**src/rtl/freq_monitor.sv**
```systemverilog
// Frequency monitor for a slow divided clock sampled in the clk_in domain.
// Measures the sig_in period in clk_in cycles, declares lock after LOCK_COUNT good periods, and flags loss of lock.
module freq_monitor #(
  parameter int INPUT_CLK_FREQ  = 25000,
  parameter int TARGET_CLK_FREQ = 64,
  parameter int TOLERANCE       = 8,
  parameter int LOCK_COUNT      = 4,
  localparam int PERIOD_NOM     = INPUT_CLK_FREQ / TARGET_CLK_FREQ,
  localparam int T_MAX          = PERIOD_NOM + TOLERANCE + 1,
  localparam int CW             = $clog2(T_MAX + 1)
) (
  input  logic          clk_in,
  input  logic          reset,
  input  logic          enable,
  input  logic          clear,
  input  logic          sig_in,
  output logic          edge_pulse,
  output logic [CW-1:0] period_out,
  output logic          period_valid,
  output logic          locked,
  output logic          lost
);

  localparam int GW   = $clog2(LOCK_COUNT + 1);
  localparam int LO_I = (PERIOD_NOM > TOLERANCE) ? (PERIOD_NOM - TOLERANCE) : 0;
  localparam int HI_I = PERIOD_NOM + TOLERANCE;

  localparam logic [CW-1:0] T_MAX_C = CW'(T_MAX);
  localparam logic [CW-1:0] LO_C    = CW'(LO_I);
  localparam logic [CW-1:0] HI_C    = CW'(HI_I);
  localparam logic [GW-1:0] LOCK_C  = GW'(LOCK_COUNT);

  typedef enum logic [2:0] {
    S_IDLE      = 3'd0,
    S_WAIT_EDGE = 3'd1,
    S_ACQUIRE   = 3'd2,
    S_LOCKED    = 3'd3,
    S_LOST      = 3'd4
  } state_t;

  state_t          state_q, state_d;
  logic            s1_q, s2_q, s3_q;
  logic            edge_s, timeout_s, in_range_s, measure_s;
  logic [CW-1:0]   cnt_q, cnt_d;
  logic [GW-1:0]   good_q, good_d;
  logic [CW-1:0]   period_q, period_d;
  logic            pv_q, pv_d;
  logic            edge_q, locked_q, lost_q;

  assign edge_s     = s2_q & ~s3_q;
  assign timeout_s  = (cnt_q == T_MAX_C) && !edge_s;
  assign in_range_s = (cnt_q >= LO_C) && (cnt_q <= HI_C);

  // Next-state, counter and measurement logic; enable=0 overrides clear, clear overrides edge.
  always_comb begin
    state_d   = state_q;
    good_d    = good_q;
    period_d  = period_q;
    pv_d      = 1'b0;
    measure_s = 1'b0;
    if (edge_s) begin
      cnt_d = CW'(1);
    end else if (cnt_q != T_MAX_C) begin
      cnt_d = cnt_q + CW'(1);
    end else begin
      cnt_d = cnt_q;
    end

    if (!enable) begin
      state_d = S_IDLE;
      good_d  = '0;
      cnt_d   = '0;
    end else if ((state_q == S_LOST) && clear) begin
      state_d = S_WAIT_EDGE;
    end else begin
      case (state_q)
        S_IDLE: state_d = S_WAIT_EDGE;
        S_WAIT_EDGE: begin
          if (edge_s) begin
            state_d = S_ACQUIRE;
            good_d  = '0;
          end
        end
        S_ACQUIRE: begin
          if (edge_s) begin
            measure_s = 1'b1;
            if (in_range_s) begin
              good_d = good_q + GW'(1);
              if ((good_q + GW'(1)) == LOCK_C) state_d = S_LOCKED;
            end else begin
              good_d = '0;
            end
          end else if (timeout_s) begin
            state_d = S_WAIT_EDGE;
          end
        end
        S_LOCKED: begin
          if (edge_s) begin
            measure_s = 1'b1;
            if (!in_range_s) state_d = S_LOST;
          end else if (timeout_s) begin
            state_d = S_LOST;
          end
        end
        S_LOST: begin
          if (edge_s) measure_s = 1'b1;
        end
        default: state_d = S_IDLE;
      endcase
    end

    if (measure_s) begin
      period_d = cnt_q;
      pv_d     = 1'b1;
    end
  end

  // Synchroniser, state and registered outputs.
  always_ff @(posedge clk_in or negedge reset) begin
    if (!reset) begin
      s1_q     <= 1'b0;
      s2_q     <= 1'b0;
      s3_q     <= 1'b0;
      state_q  <= S_IDLE;
      cnt_q    <= '0;
      good_q   <= '0;
      period_q <= '0;
      pv_q     <= 1'b0;
      edge_q   <= 1'b0;
      locked_q <= 1'b0;
      lost_q   <= 1'b0;
    end else begin
      s1_q     <= sig_in;
      s2_q     <= s1_q;
      s3_q     <= s2_q;
      state_q  <= state_d;
      cnt_q    <= cnt_d;
      good_q   <= good_d;
      period_q <= period_d;
      pv_q     <= pv_d;
      edge_q   <= edge_s;
      locked_q <= (state_d == S_LOCKED);
      lost_q   <= (state_d == S_LOST);
    end
  end

  assign edge_pulse   = edge_q;
  assign period_out   = period_q;
  assign period_valid = pv_q;
  assign locked       = locked_q;
  assign lost         = lost_q;

endmodule

```
**config.mk**
```make
export PLATFORM = asap7
export DESIGN_NAME = freq_monitor
export DESIGN_NICKNAME = d
export VERILOG_FILES = /design/src/rtl/freq_monitor.sv
export SDC_FILE = /design/constraint.sdc
export NUM_CORES = 1
export LEC_CHECK = 0
export ABC_AREA = 0
export CAP_MARGIN = 40
export CORE_MARGIN = 1.5
export CORE_UTILIZATION = 45
export CORNER = TC
export DETAILED_ROUTE_END_ITERATION = 10
export DONT_BUFFER_PORTS = 1
export SYNTH_ARGS = -nofsm -noshare
export SYNTH_HDL_FRONTEND = slang
export SYNTH_SLANG_ARGS = --single-unit
```
**constraint.sdc**
```tcl
# times in ps, capacitances in fF
create_clock -name clk_in -period 335 [get_ports clk_in]
set_input_delay 50.25 -clock clk_in [delete_from_list [all_inputs] [get_ports clk_in]]
set_output_delay 50.25 -clock clk_in [all_outputs]
set_load 0.5 [all_outputs]
```
**asap7_excerpts/config.mk**
```make
# Excerpt of asap7/config.mk
# A value set with ?= is a default, which the design's own settings replace.
export DONT_USE_CELLS          = *x1p*_ASAP7* *xp*_ASAP7*
export DONT_USE_CELLS          += SDF* ICG*
export IO_PLACER_H             ?= M4
export IO_PLACER_V             ?= M5
export PLACE_DENSITY ?= 0.60
export MIN_ROUTING_LAYER       ?= M2
export MIN_CLK_ROUTING_LAYER   ?= M4
export MAX_ROUTING_LAYER       ?= M7
```
**asap7_excerpts/tech.lef**
```lef
# Excerpt of asap7/lef/asap7_tech_1x_201209.lef
LAYER M1
  TYPE ROUTING ;
  DIRECTION VERTICAL ;
  PITCH 0.036 ;
  WIDTH 0.018 ;
END M1
LAYER M2
  TYPE ROUTING ;
  DIRECTION HORIZONTAL ;
  WIDTH 0.018 ;
  PITCH 0.045 0.036 ;
END M2
LAYER M3
  TYPE ROUTING ;
  DIRECTION VERTICAL ;
  PITCH 0.036 ;
  WIDTH 0.018 ;
END M3
LAYER M4
  TYPE ROUTING ;
  DIRECTION HORIZONTAL ;
  PITCH 0.048 ;
  WIDTH 0.024 ;
END M4
LAYER M5
  TYPE ROUTING ;
  DIRECTION VERTICAL ;
  PITCH 0.048 ;
  WIDTH 0.024 ;
END M5
LAYER M6
  TYPE ROUTING ;
  DIRECTION HORIZONTAL ;
  PITCH 0.064 ;
  WIDTH 0.032 ;
END M6
LAYER M7
  TYPE ROUTING ;
  DIRECTION VERTICAL ;
  PITCH 0.064 ;
  WIDTH 0.032 ;
  TYPE ROUTING ;
  DIRECTION VERTICAL ;
END M7
# Excerpt of asap7/lef/asap7sc7p5t_28_R_1x_220121a.lef
SITE asap7sc7p5t
  CLASS CORE ;
  SIZE 0.054 BY 0.270 ;
END asap7sc7p5t
```
**asap7_excerpts/setRC.tcl**
```tcl
# Excerpt of asap7/setRC.tcl
# Resistance in kohm and capacitance in fF, per um of wire. Final timing uses extracted values instead.
set_layer_rc -layer M2 -resistance 4.62311E-02 -capacitance 1.84542E-01
set_layer_rc -layer M3 -resistance 3.63251E-02 -capacitance 1.53955E-01
set_layer_rc -layer M4 -resistance 2.03083E-02 -capacitance 1.89434E-01
set_layer_rc -layer M5 -resistance 1.93005E-02 -capacitance 1.71593E-01
set_layer_rc -layer M6 -resistance 1.18619E-02 -capacitance 1.76146E-01
set_layer_rc -layer M7 -resistance 1.25311E-02 -capacitance 1.47030E-01
set_wire_rc -signal -resistance 3.23151E-02 -capacitance 1.73323E-01
set_wire_rc -clock -resistance 5.13971E-02 -capacitance 1.44549E-01
```
**asap7_excerpts/cells.lib**
```liberty
/* Excerpt of the cell library that the flow read, with its values unchanged. It holds, for a
   selection of cell families, the type with the most total area after synthesis. It also covers
   part of the worst setup path after synthesis. Some of that path's arcs have their delay table,
   with only the index points near the path's slews and loads. Where several tables fit an arc's
   edges, the slowest sets its delay; tables that set no delay on this path are left out. The other
   tables are samples, cut to their first index points. All files have the units and conditions of
   the first. Other cells, attributes and tables are omitted. */
/* asap7/lib/NLDM/asap7sc7p5t_AO_RVT_TT_nldm_211120.lib.gz */
library (asap7sc7p5t_AO_RVT_TT_nldm_211120) {
  delay_model : table_lookup;
  capacitive_load_unit (1,ff);
  leakage_power_unit : "1pW";
  time_unit : "1ps";
  voltage_unit : "1V";
  nom_temperature : 25;
  nom_voltage : 0.7;
  operating_conditions (PVT_0P7V_25C) {
    process : 1;
    temperature : 25;
    voltage : 0.7;
  }
  cell (AO21x1_ASAP7_75t_R) {
    area : 0.08748;
    leakage_power () {
      value : 121.333;
    }
    pin (Y) {
      direction : output;
      function : "(A1 * A2) + (B)";
    }
    pin (A1) {
      direction : input;
      capacitance : 0.556025;
    }
    pin (A2) {
      direction : input;
      capacitance : 0.57002;
    }
    pin (B) {
      direction : input;
      capacitance : 0.570737;
    }
  }
}
/* asap7/lib/NLDM/asap7sc7p5t_INVBUF_RVT_TT_nldm_220122.lib.gz */
library (asap7sc7p5t_INVBUF_RVT_TT_nldm_211120) {
  cell (INVx1_ASAP7_75t_R) {
    area : 0.04374;
    leakage_power () {
      value : 51.1588;
    }
    pin (Y) {
      direction : output;
      function : "!A";
    }
    pin (A) {
      direction : input;
      capacitance : 0.619928;
    }
  }
}
/* asap7/lib/NLDM/asap7sc7p5t_OA_RVT_TT_nldm_211120.lib.gz */
library (asap7sc7p5t_OA_RVT_TT_nldm_211120) {
  lu_table_template (delay_template_7x7_x1) {
    variable_1 : input_net_transition;
    variable_2 : total_output_net_capacitance;
  }
  cell (OA21x2_ASAP7_75t_R) {
    area : 0.10206;
    leakage_power () {
      value : 177.822;
    }
    pin (Y) {
      direction : output;
      function : "(A1 * B) + (A2 * B)";
      timing () {
        related_pin : "B";
        timing_sense : positive_unate;
        timing_type : combinational;
        when : "(A1 * !A2)";
        cell_fall (delay_template_7x7_x1) {
          index_1 ("20, 40");
          index_2 ("2.88, 5.76");
          values ( \
            "25.2924, 30.4652", \
            "31.4929, 36.7573" \
          );
        }
      }
    }
    pin (A1) {
      direction : input;
      capacitance : 0.554684;
    }
    pin (A2) {
      direction : input;
      capacitance : 0.584891;
    }
    pin (B) {
      direction : input;
      capacitance : 0.572654;
    }
  }
}
/* asap7/lib/NLDM/asap7sc7p5t_SEQ_RVT_TT_nldm_220123.lib */
library (asap7sc7p5t_SEQ_RVT_TT_nldm_220123) {
  lu_table_template (delay_template_7x7) {
    variable_1 : input_net_transition;
    variable_2 : total_output_net_capacitance;
  }
  power_lut_template (passive_power_template_7x1) {
    variable_1 : input_transition_time;
  }
  cell (DFFASRHQNx1_ASAP7_75t_R) {
    area : 0.37908;
    leakage_power () {
      value : 288.555;
    }
    pin (QN) {
      direction : output;
      function : "IQN";
      timing () {
        related_pin : "CLK";
        timing_sense : non_unate;
        timing_type : rising_edge;
        cell_fall (delay_template_7x7) {
          index_1 ("5, 10");
          index_2 ("2.88, 5.76");
          values ( \
            "67.2161, 80.6453", \
            "68.9454, 82.3745" \
          );
        }
      }
    }
    pin (CLK) {
      direction : input;
      capacitance : 0.462899;
      internal_power () {
        when : "(!D * !RESETN * !SETN * !QN)";
        rise_power (passive_power_template_7x1) {
          index_1 ("5, 10");
          values ( \
            "0.267014, 0.264108" \
          );
        }
      }
    }
    pin (D) {
      direction : input;
      capacitance : 0.561679;
    }
    pin (RESETN) {
      direction : input;
      capacitance : 0.73979;
    }
    pin (SETN) {
      direction : input;
      capacitance : 1.07945;
    }
    ff (IQN,IQNN) {
      clear : "!SETN";
      clocked_on : "CLK";
      next_state : "!D";
      preset : "!RESETN";
    }
  }
}
/* asap7/lib/NLDM/asap7sc7p5t_SIMPLE_RVT_TT_nldm_211120.lib.gz */
library (asap7sc7p5t_SIMPLE_RVT_TT_nldm_211120) {
  lu_table_template (delay_template_7x7_x1) {
    variable_1 : input_net_transition;
    variable_2 : total_output_net_capacitance;
  }
  cell (AND4x2_ASAP7_75t_R) {
    area : 0.11664;
    pin (Y) {
      direction : output;
      function : "(A * B * C * D)";
      timing () {
        related_pin : "D";
        timing_sense : positive_unate;
        timing_type : combinational;
        cell_rise (delay_template_7x7_x1) {
          index_1 ("10, 20");
          index_2 ("1.44, 2.88, 5.76");
          values ( \
            "36.7973, 41.5265, 49.1926", \
            "38.3768, 43.1163, 50.7862" \
          );
        }
      }
    }
    pin (A) {
      direction : input;
      capacitance : 0.594102;
    }
    pin (B) {
      direction : input;
      capacitance : 0.551155;
    }
    pin (C) {
      direction : input;
      capacitance : 0.548683;
    }
    pin (D) {
      direction : input;
      capacitance : 0.565816;
    }
  }
  cell (NAND2x1_ASAP7_75t_R) {
    area : 0.08748;
    leakage_power () {
      value : 91.2355;
    }
    pin (Y) {
      direction : output;
      function : "(!A) + (!B)";
    }
    pin (A) {
      direction : input;
      capacitance : 0.990183;
    }
    pin (B) {
      direction : input;
      capacitance : 0.990331;
    }
  }
  cell (NOR2x2_ASAP7_75t_R) {
    area : 0.1458;
    pin (Y) {
      direction : output;
      function : "(!A * !B)";
      timing () {
        related_pin : "A";
        timing_sense : negative_unate;
        timing_type : combinational;
        cell_rise (delay_template_7x7_x1) {
          index_1 ("10, 20, 40");
          index_2 ("1.44, 2.88");
          values ( \
            "10.9319, 13.8412", \
            "13.3093, 16.5588", \
            "16.4824, 20.3832" \
          );
        }
      }
    }
    pin (A) {
      direction : input;
      capacitance : 1.93079;
    }
    pin (B) {
      direction : input;
      capacitance : 2.05083;
    }
  }
  cell (OR4x1_ASAP7_75t_R) {
    area : 0.10206;
    pin (Y) {
      direction : output;
      function : "(A) + (B) + (C) + (D)";
      timing () {
        related_pin : "D";
        timing_sense : positive_unate;
        timing_type : combinational;
        cell_fall (delay_template_7x7_x1) {
          index_1 ("20, 40, 80");
          index_2 ("0.72, 1.44, 2.88");
          values ( \
            "39.549, 43.6281, 50.2253", \
            "42.9612, 47.0284, 53.5922", \
            "47.8582, 52.0525, 58.8766" \
          );
        }
      }
    }
    pin (A) {
      direction : input;
      capacitance : 0.596175;
    }
    pin (B) {
      direction : input;
      capacitance : 0.551855;
    }
    pin (C) {
      direction : input;
      capacitance : 0.547777;
    }
    pin (D) {
      direction : input;
      capacitance : 0.567232;
    }
  }
  cell (OR5x1_ASAP7_75t_R) {
    area : 0.11664;
    pin (Y) {
      direction : output;
      function : "(A) + (B) + (C) + (D) + (E)";
      timing () {
        related_pin : "E";
        timing_sense : positive_unate;
        timing_type : combinational;
        cell_fall (delay_template_7x7_x1) {
          index_1 ("5, 10, 20");
          index_2 ("0.72, 1.44, 2.88");
          values ( \
            "45.4282, 49.9858, 57.2298", \
            "46.5301, 51.051, 58.3369", \
            "48.4148, 52.9409, 60.2208" \
          );
        }
      }
    }
    pin (A) {
      direction : input;
      capacitance : 0.516661;
    }
    pin (B) {
      direction : input;
      capacitance : 0.469667;
    }
    pin (C) {
      direction : input;
      capacitance : 0.468006;
    }
    pin (D) {
      direction : input;
      capacitance : 0.468636;
    }
    pin (E) {
      direction : input;
      capacitance : 0.505944;
    }
  }
}
```
# After elaboration in Yosys (flattened, before gate mapping)
# Cells that the tools add are included.
# W data, S select, Z words.
# word_totals
ff_bits	31
in_bits	5
out_inout_bits	13
wordCells	63
# classes
addsub	2
n_lt_le_gt_ge	2
eq_ne	14
mux	25
bitwise	2
n_reduce_logical	7
# ops
cell	n
$mux W3	15
$mux W9	3
$pmux W3 S5	1
$add A9 B1 Y9 const B	1
$eq A3 B2 Y1 const B	3
$eq A3 B3 Y1 const B	3
$eq A9 B9 Y1 const B	1
$ge A9 B9 Y1 const B	1
$le A9 B9 Y1 const B	1
$ne A9 B9 Y1 const B	1
$ne A3 B1 Y1 const B	2
$ne A3 B3 Y1 const B	2
$pmux W3 S2	1
$mux W1	5
$reduce_and A4 Y1	1
$add A3 B1 Y3 const B	1
$eq A3 B1 Y1 const B	1
$logic_and A1 B1 Y1	3
$logic_not A3 Y1	1
$reduce_or A3 Y1	1
$ne A2 B2 Y1 const B	1
$and A1 B1 Y1	1
$logic_not A1 Y1	1
$not A1 Y1	1

# Longest topological paths before layout
# depth
word_depth	10
depth_mapped	7
mapped_depth_nobuf	7

# Least setup slack after synthesis
# No wires, ideal clock.
# synth_timing
path_kind	reg2reg
startpoint	register cnt_q[6]
endpoint	register locked_q, in the netlist locked
setup_time_ps	19.0
t_arrival_ps	279.3
required_ps	316.0
path_slack_ps	36.7
stages_incl_launch_ff	7
path_buffers	0
period_less_slack_ps	298.3
cell_sequence	DFFASRHQNx1 > OR4x1 > OR5x1 > OA21x2 > NOR2x2 > AND4x2 > OA31x2
# synth_via
elab_chain_len	8
elab_cells_between_ends	15
cone_classes	order compare (2); eq/ne (2); mux (9); reduce/logical (2)
# synth_rtl
element	line_no	rtl
start, declared	44	logic [CW-1:0] cnt_q, cnt_d;
start signal, assigned	137	cnt_q <= cnt_d;
$ge A9 B9 Y1 (tied with other cells)	52	assign in_range_s = (cnt_q >= LO_C) && (cnt_q <= HI_C);
$logic_and A1 B1 Y1 (on tied branches)	52, 51	
$mux W3 (on tied branches)	-	
$mux W3 (on tied branches)	98, 85	
$pmux W3 S5 *	76	case (state_q)
$mux W3 *	73	end else if ((state_q == S_LOST) && clear) begin
$mux W3 *	69	if (!enable) begin
$eq A3 B2 Y1 *	142	locked_q <= (state_d == S_LOCKED);
end signal, assigned	142	
end, declared	48	logic edge_q, locked_q, lost_q;
# Every way passes the cells marked *; elsewhere a longest branch is shown, timed or not.
# A chain may end at the register's enable or synchronous reset.

# Worst setup path in the final report
# layout_timing
startpoint	register cnt_q[1]
endpoint	register locked_q, in the netlist locked
# Same word-level chain as after synthesis.

# Cells and area after synthesis, for the excerpt's cell types
# synth_cells_by_type
cell	n	area_um2
DFFASRHQNx1	30	11.372
NAND2x1	20	1.750
OA21x2	13	1.327
INVx1	22	0.962
AO21x1	7	0.612
OR4x1	6	0.612
NOR2x2	1	0.146
AND4x2	1	0.117
OR5x1	1	0.117
types not in the excerpt (22)	53	5.468
total	154	22.482

# Worst setup path after synthesis, arc by arc
# No wires, ideal clock.
# synth_path_start
path_kind	reg2reg
launch_clock_arrival_ps	0.0
# synth_arcs
cell	arc	edges	in_slew_ps	load_cap_fF	arc_delay_ps
DFFASRHQNx1	CLK to QN	rise to fall	0.0	4.65	73.7
OR4x1	D to Y	fall to fall	49.4	0.51	42.9
OR5x1	E to Y	fall to fall	13.0	2.18	55.3
OA21x2	B to Y	fall to fall	26.8	3.08	27.8
NOR2x2	A to Y	fall to rise	16.8	1.52	12.7
AND4x2	D to Y	rise to rise	14.8	2.13	39.8
OA31x2	A3 to Y	rise to rise	20.1	0.56	27.0
# synth_path_end
t_arrival_ps	279.3
required_ps	316.0
path_slack_ps	36.7

==> impl_results.md <==
- Status: finished clean
- CP max-delay cell: DFFASRHQNx1
- Pwr/cell area: 7330 nW/um^2
- Rel. slew slack: 59.1%
- Longest Clk Path Bufs: 2
- Largest net degree at the start of global routing: 31
- CTS buffer count: 5
- Postcts setup bufs: 0
- Crit-path max FO: 4
- Distinct cells, synth: 31
- Placed Cells incl. Taps: 234
- Setup_tns: 0 ps
- HPWL after detailed placement: 273 um
- Critical path class: flop to flop
- IO Port Bufs: 0
- Drt pass-1 iters: 2
- Post-Layout Inst Area: 26.1 sq um
- Vias per cell: 5.90
- Nets@finish: 201
- Yosys warns: 1
- Syn Inst Count: 154
- Non-Filler Instances: 245
- Tot Pwr: 0.191 mW
- Slew @ Worst Pin: 131 ps
- Crit share post-route: 90.0%
- Core Region: 47.4 sq um
- Yosys reg bits: 30
- Leak: 17.2 nW
- Final Hold Fails: 0
- I/O pin cnt: 18
- Mapped Area: 22.5 sq um
- MaxCap Viol Count: 0
- Worst Clk Skew: 3.41 ps
- WL/cell: 1.53 um
- CP startpoint kind: flop
- Fin util: 55.1%
- GRT overflow: 0
- Share of post-route cells with drive strength above 1: 27.7%
- Root Driver: BUFx2
- Gpl congestion: 0.512
- Count of pins over their slew limit: 0
- Final setup slack of the worst path: 33.6 ps
- Endpoints failing setup: 0
- CP Capture Type: flop
- Worst path bufs/invs: 0
- Die H: 10.1 um
- # hold bufs at CTS: 4
- Die boundary width: 10.1 um
- RSZ-0062 raised after global routing: no
- Worst path max stage delay: 75 ps
- GRT Resource Usage Total: 4.80%
- Clock sink count: 30
- Register area share after synthesis: 50.6%
- CP arrival: 334 ps
- Std cell rows: 25
- Starting Density: 47.4%
- Drc violations: 0
- Syn avg cell area: 0.146 sq um
- Resized cells post-CTS: 0
- Critical path required time: 367 ps
- Min Tclk post-route: 301 ps
- First-pass GRT wire length: 623 um
- Area grow syn2layout: 16.1%
- Peak supply drop: 0.00125 V
- Worst hold path type: input pin to flop
- CP Cell Sequence: OR4x1, OR5x1, OA21x2, NOR2x2, AND4x2, OA31x2
- Routed WL: 375 um
- WL M4: 29 um
- Wire length on M2: 152 um
- Post-route antenna net violation count: 0
- DR WL M3: 181 um
- Place WS: 40.0 ps
- Ant. Diodes: 0
- Hold slack: 13.3 ps
- Vias in the first global route: 1402
- Routed vias: 1445
- Fmax: 3320 MHz
- CTS H-tree lvls: 2
- Clock transition at path regs: 26 ps
- Kind of cell adding the most delay to the critical path: simple AND/OR/NAND/NOR gates
- Die area: 101 sq um
- Post-placement cell area: 25.2 sq um
- Initial DRC count: 48
- Max layer used: M5
- CTS tree: done
- Clock Latency Late Sink: 49 ps
==> flip-flops by register name, indices dropped and copies added (netlist names) <==
signal / cells
cnt_q: 9
s1_q: 1
state_q: 3
good_q: 3
s3_q: 1
period_out: 9
locked: 1
period_valid: 1
s2_q: 1
edge_pulse: 1
==> where the power goes <==
group          leakage (nW)  switching, mW  total [mW]  internal (mW)
clock                 0.580         0.0325      0.0577         0.0252
sequential             4.67        0.00486      0.0945         0.0896
combinational          11.9         0.0207      0.0392         0.0185
==> synthesized netlist by cell type <==
library cell | n | area, sq um
AND2x2 | 6 | 0.525
AND3x1 | 6 | 0.525
AND4x1 | 3 | 0.306
AND4x2 | 1 | 0.117
AND5x1 | 3 | 0.350
AO21x1 | 7 | 0.612
AO22x1 | 1 | 0.131
AO31x2 | 1 | 0.233
AOI21x1 | 4 | 0.467
BUFx2 | 1 | 0.0729
BUFx3 | 2 | 0.175
BUFx6f | 2 | 0.292
DFFASRHQNx1 | 30 | 11.4
INVx1 | 22 | 0.962
INVx2 | 4 | 0.233
INVx3 | 1 | 0.0729
NAND2x1 | 20 | 1.75
NOR2x1 | 1 | 0.0875
NOR2x2 | 1 | 0.146
OA211x2 | 1 | 0.117
OA21x2 | 13 | 1.33
OA31x2 | 1 | 0.219
OAI21x1 | 2 | 0.233
OR2x2 | 3 | 0.262
OR3x1 | 5 | 0.437
OR3x2 | 2 | 0.204
OR4x1 | 6 | 0.612
OR5x1 | 1 | 0.117
TIEHIx1 | 1 | 0.0437
XNOR2x2 | 2 | 0.321
XOR2x2 | 1 | 0.160
==> area by class of cell <==
type                       count  area [sq um]
clock buffer                   6         0.539
fill                         260          21.3
inverter                      27          1.27
multi-input combinational     91          9.26
sequential                    30          11.4
tap                           50          1.46
tie                           30          1.31
timing repair buffer          11         0.889
==> worst reg2reg max path: stages, from the launching register on <==
cell and delay (ps):
DFFASRHQNx1 75, OR4x1 40, OR5x1 57, OA21x2 29
NOR2x2 14, AND4x2 41, OA31x2 28
==> path summary, 6_finish.rpt <==
| check | to | slack, ps | cells past startpoint | from |
|---|---|---|---|---|
| max reg2reg | locked | 34 | 6 | cnt_q[1] |
| max | locked | 34 | 6 | cnt_q[1] |
| min | good_q[0] | 13 | 2 | enable |
| min in group asynchronous | cnt_q[0] | 19 | 1 | reset |
| max in group asynchronous | cnt_q[6] | 285 | 1 | reset |
| min reg2reg | s2_q | 47 | 1 | s1_q |
==> logic make-up after synthesis <==
family / share of synthesized area (%)
XOR/XNOR: 2.14
other: 0.195
buffers and inverters: 8.04
flip-flops: 50.6
AND/OR/NAND/NOR: 24.2
AO/OA/AOI/OAI: 14.9
==> cell usage in the layout (no fill, tap or decap), types with 4 or more instances in the layout <==
cell,count
INVx1,22
OR4x1,6
AND3x1,6
TIEHIx1,30
INVx2,4
OR3x1,5
DFFASRHQNx1,30
AND2x2,6
AO21x1,7
NAND2x1,20
BUFx2,10
BUFx3,6
AOI21x1,4
OA21x2,13
==> layer usage <==
| layer | GRT usage [%] | up-vias |
|---|---|---|
| M2 | 10.3 | 808 |
| M5 | 1.38 | 0 |
| M3 | 9.63 | 64 |
| M7 | 0 | - |
| M6 | 0 | 0 |
| M4 | 2.05 | 14 |
| M1 | - | 559 |
(Power assumes the default switching activity.)
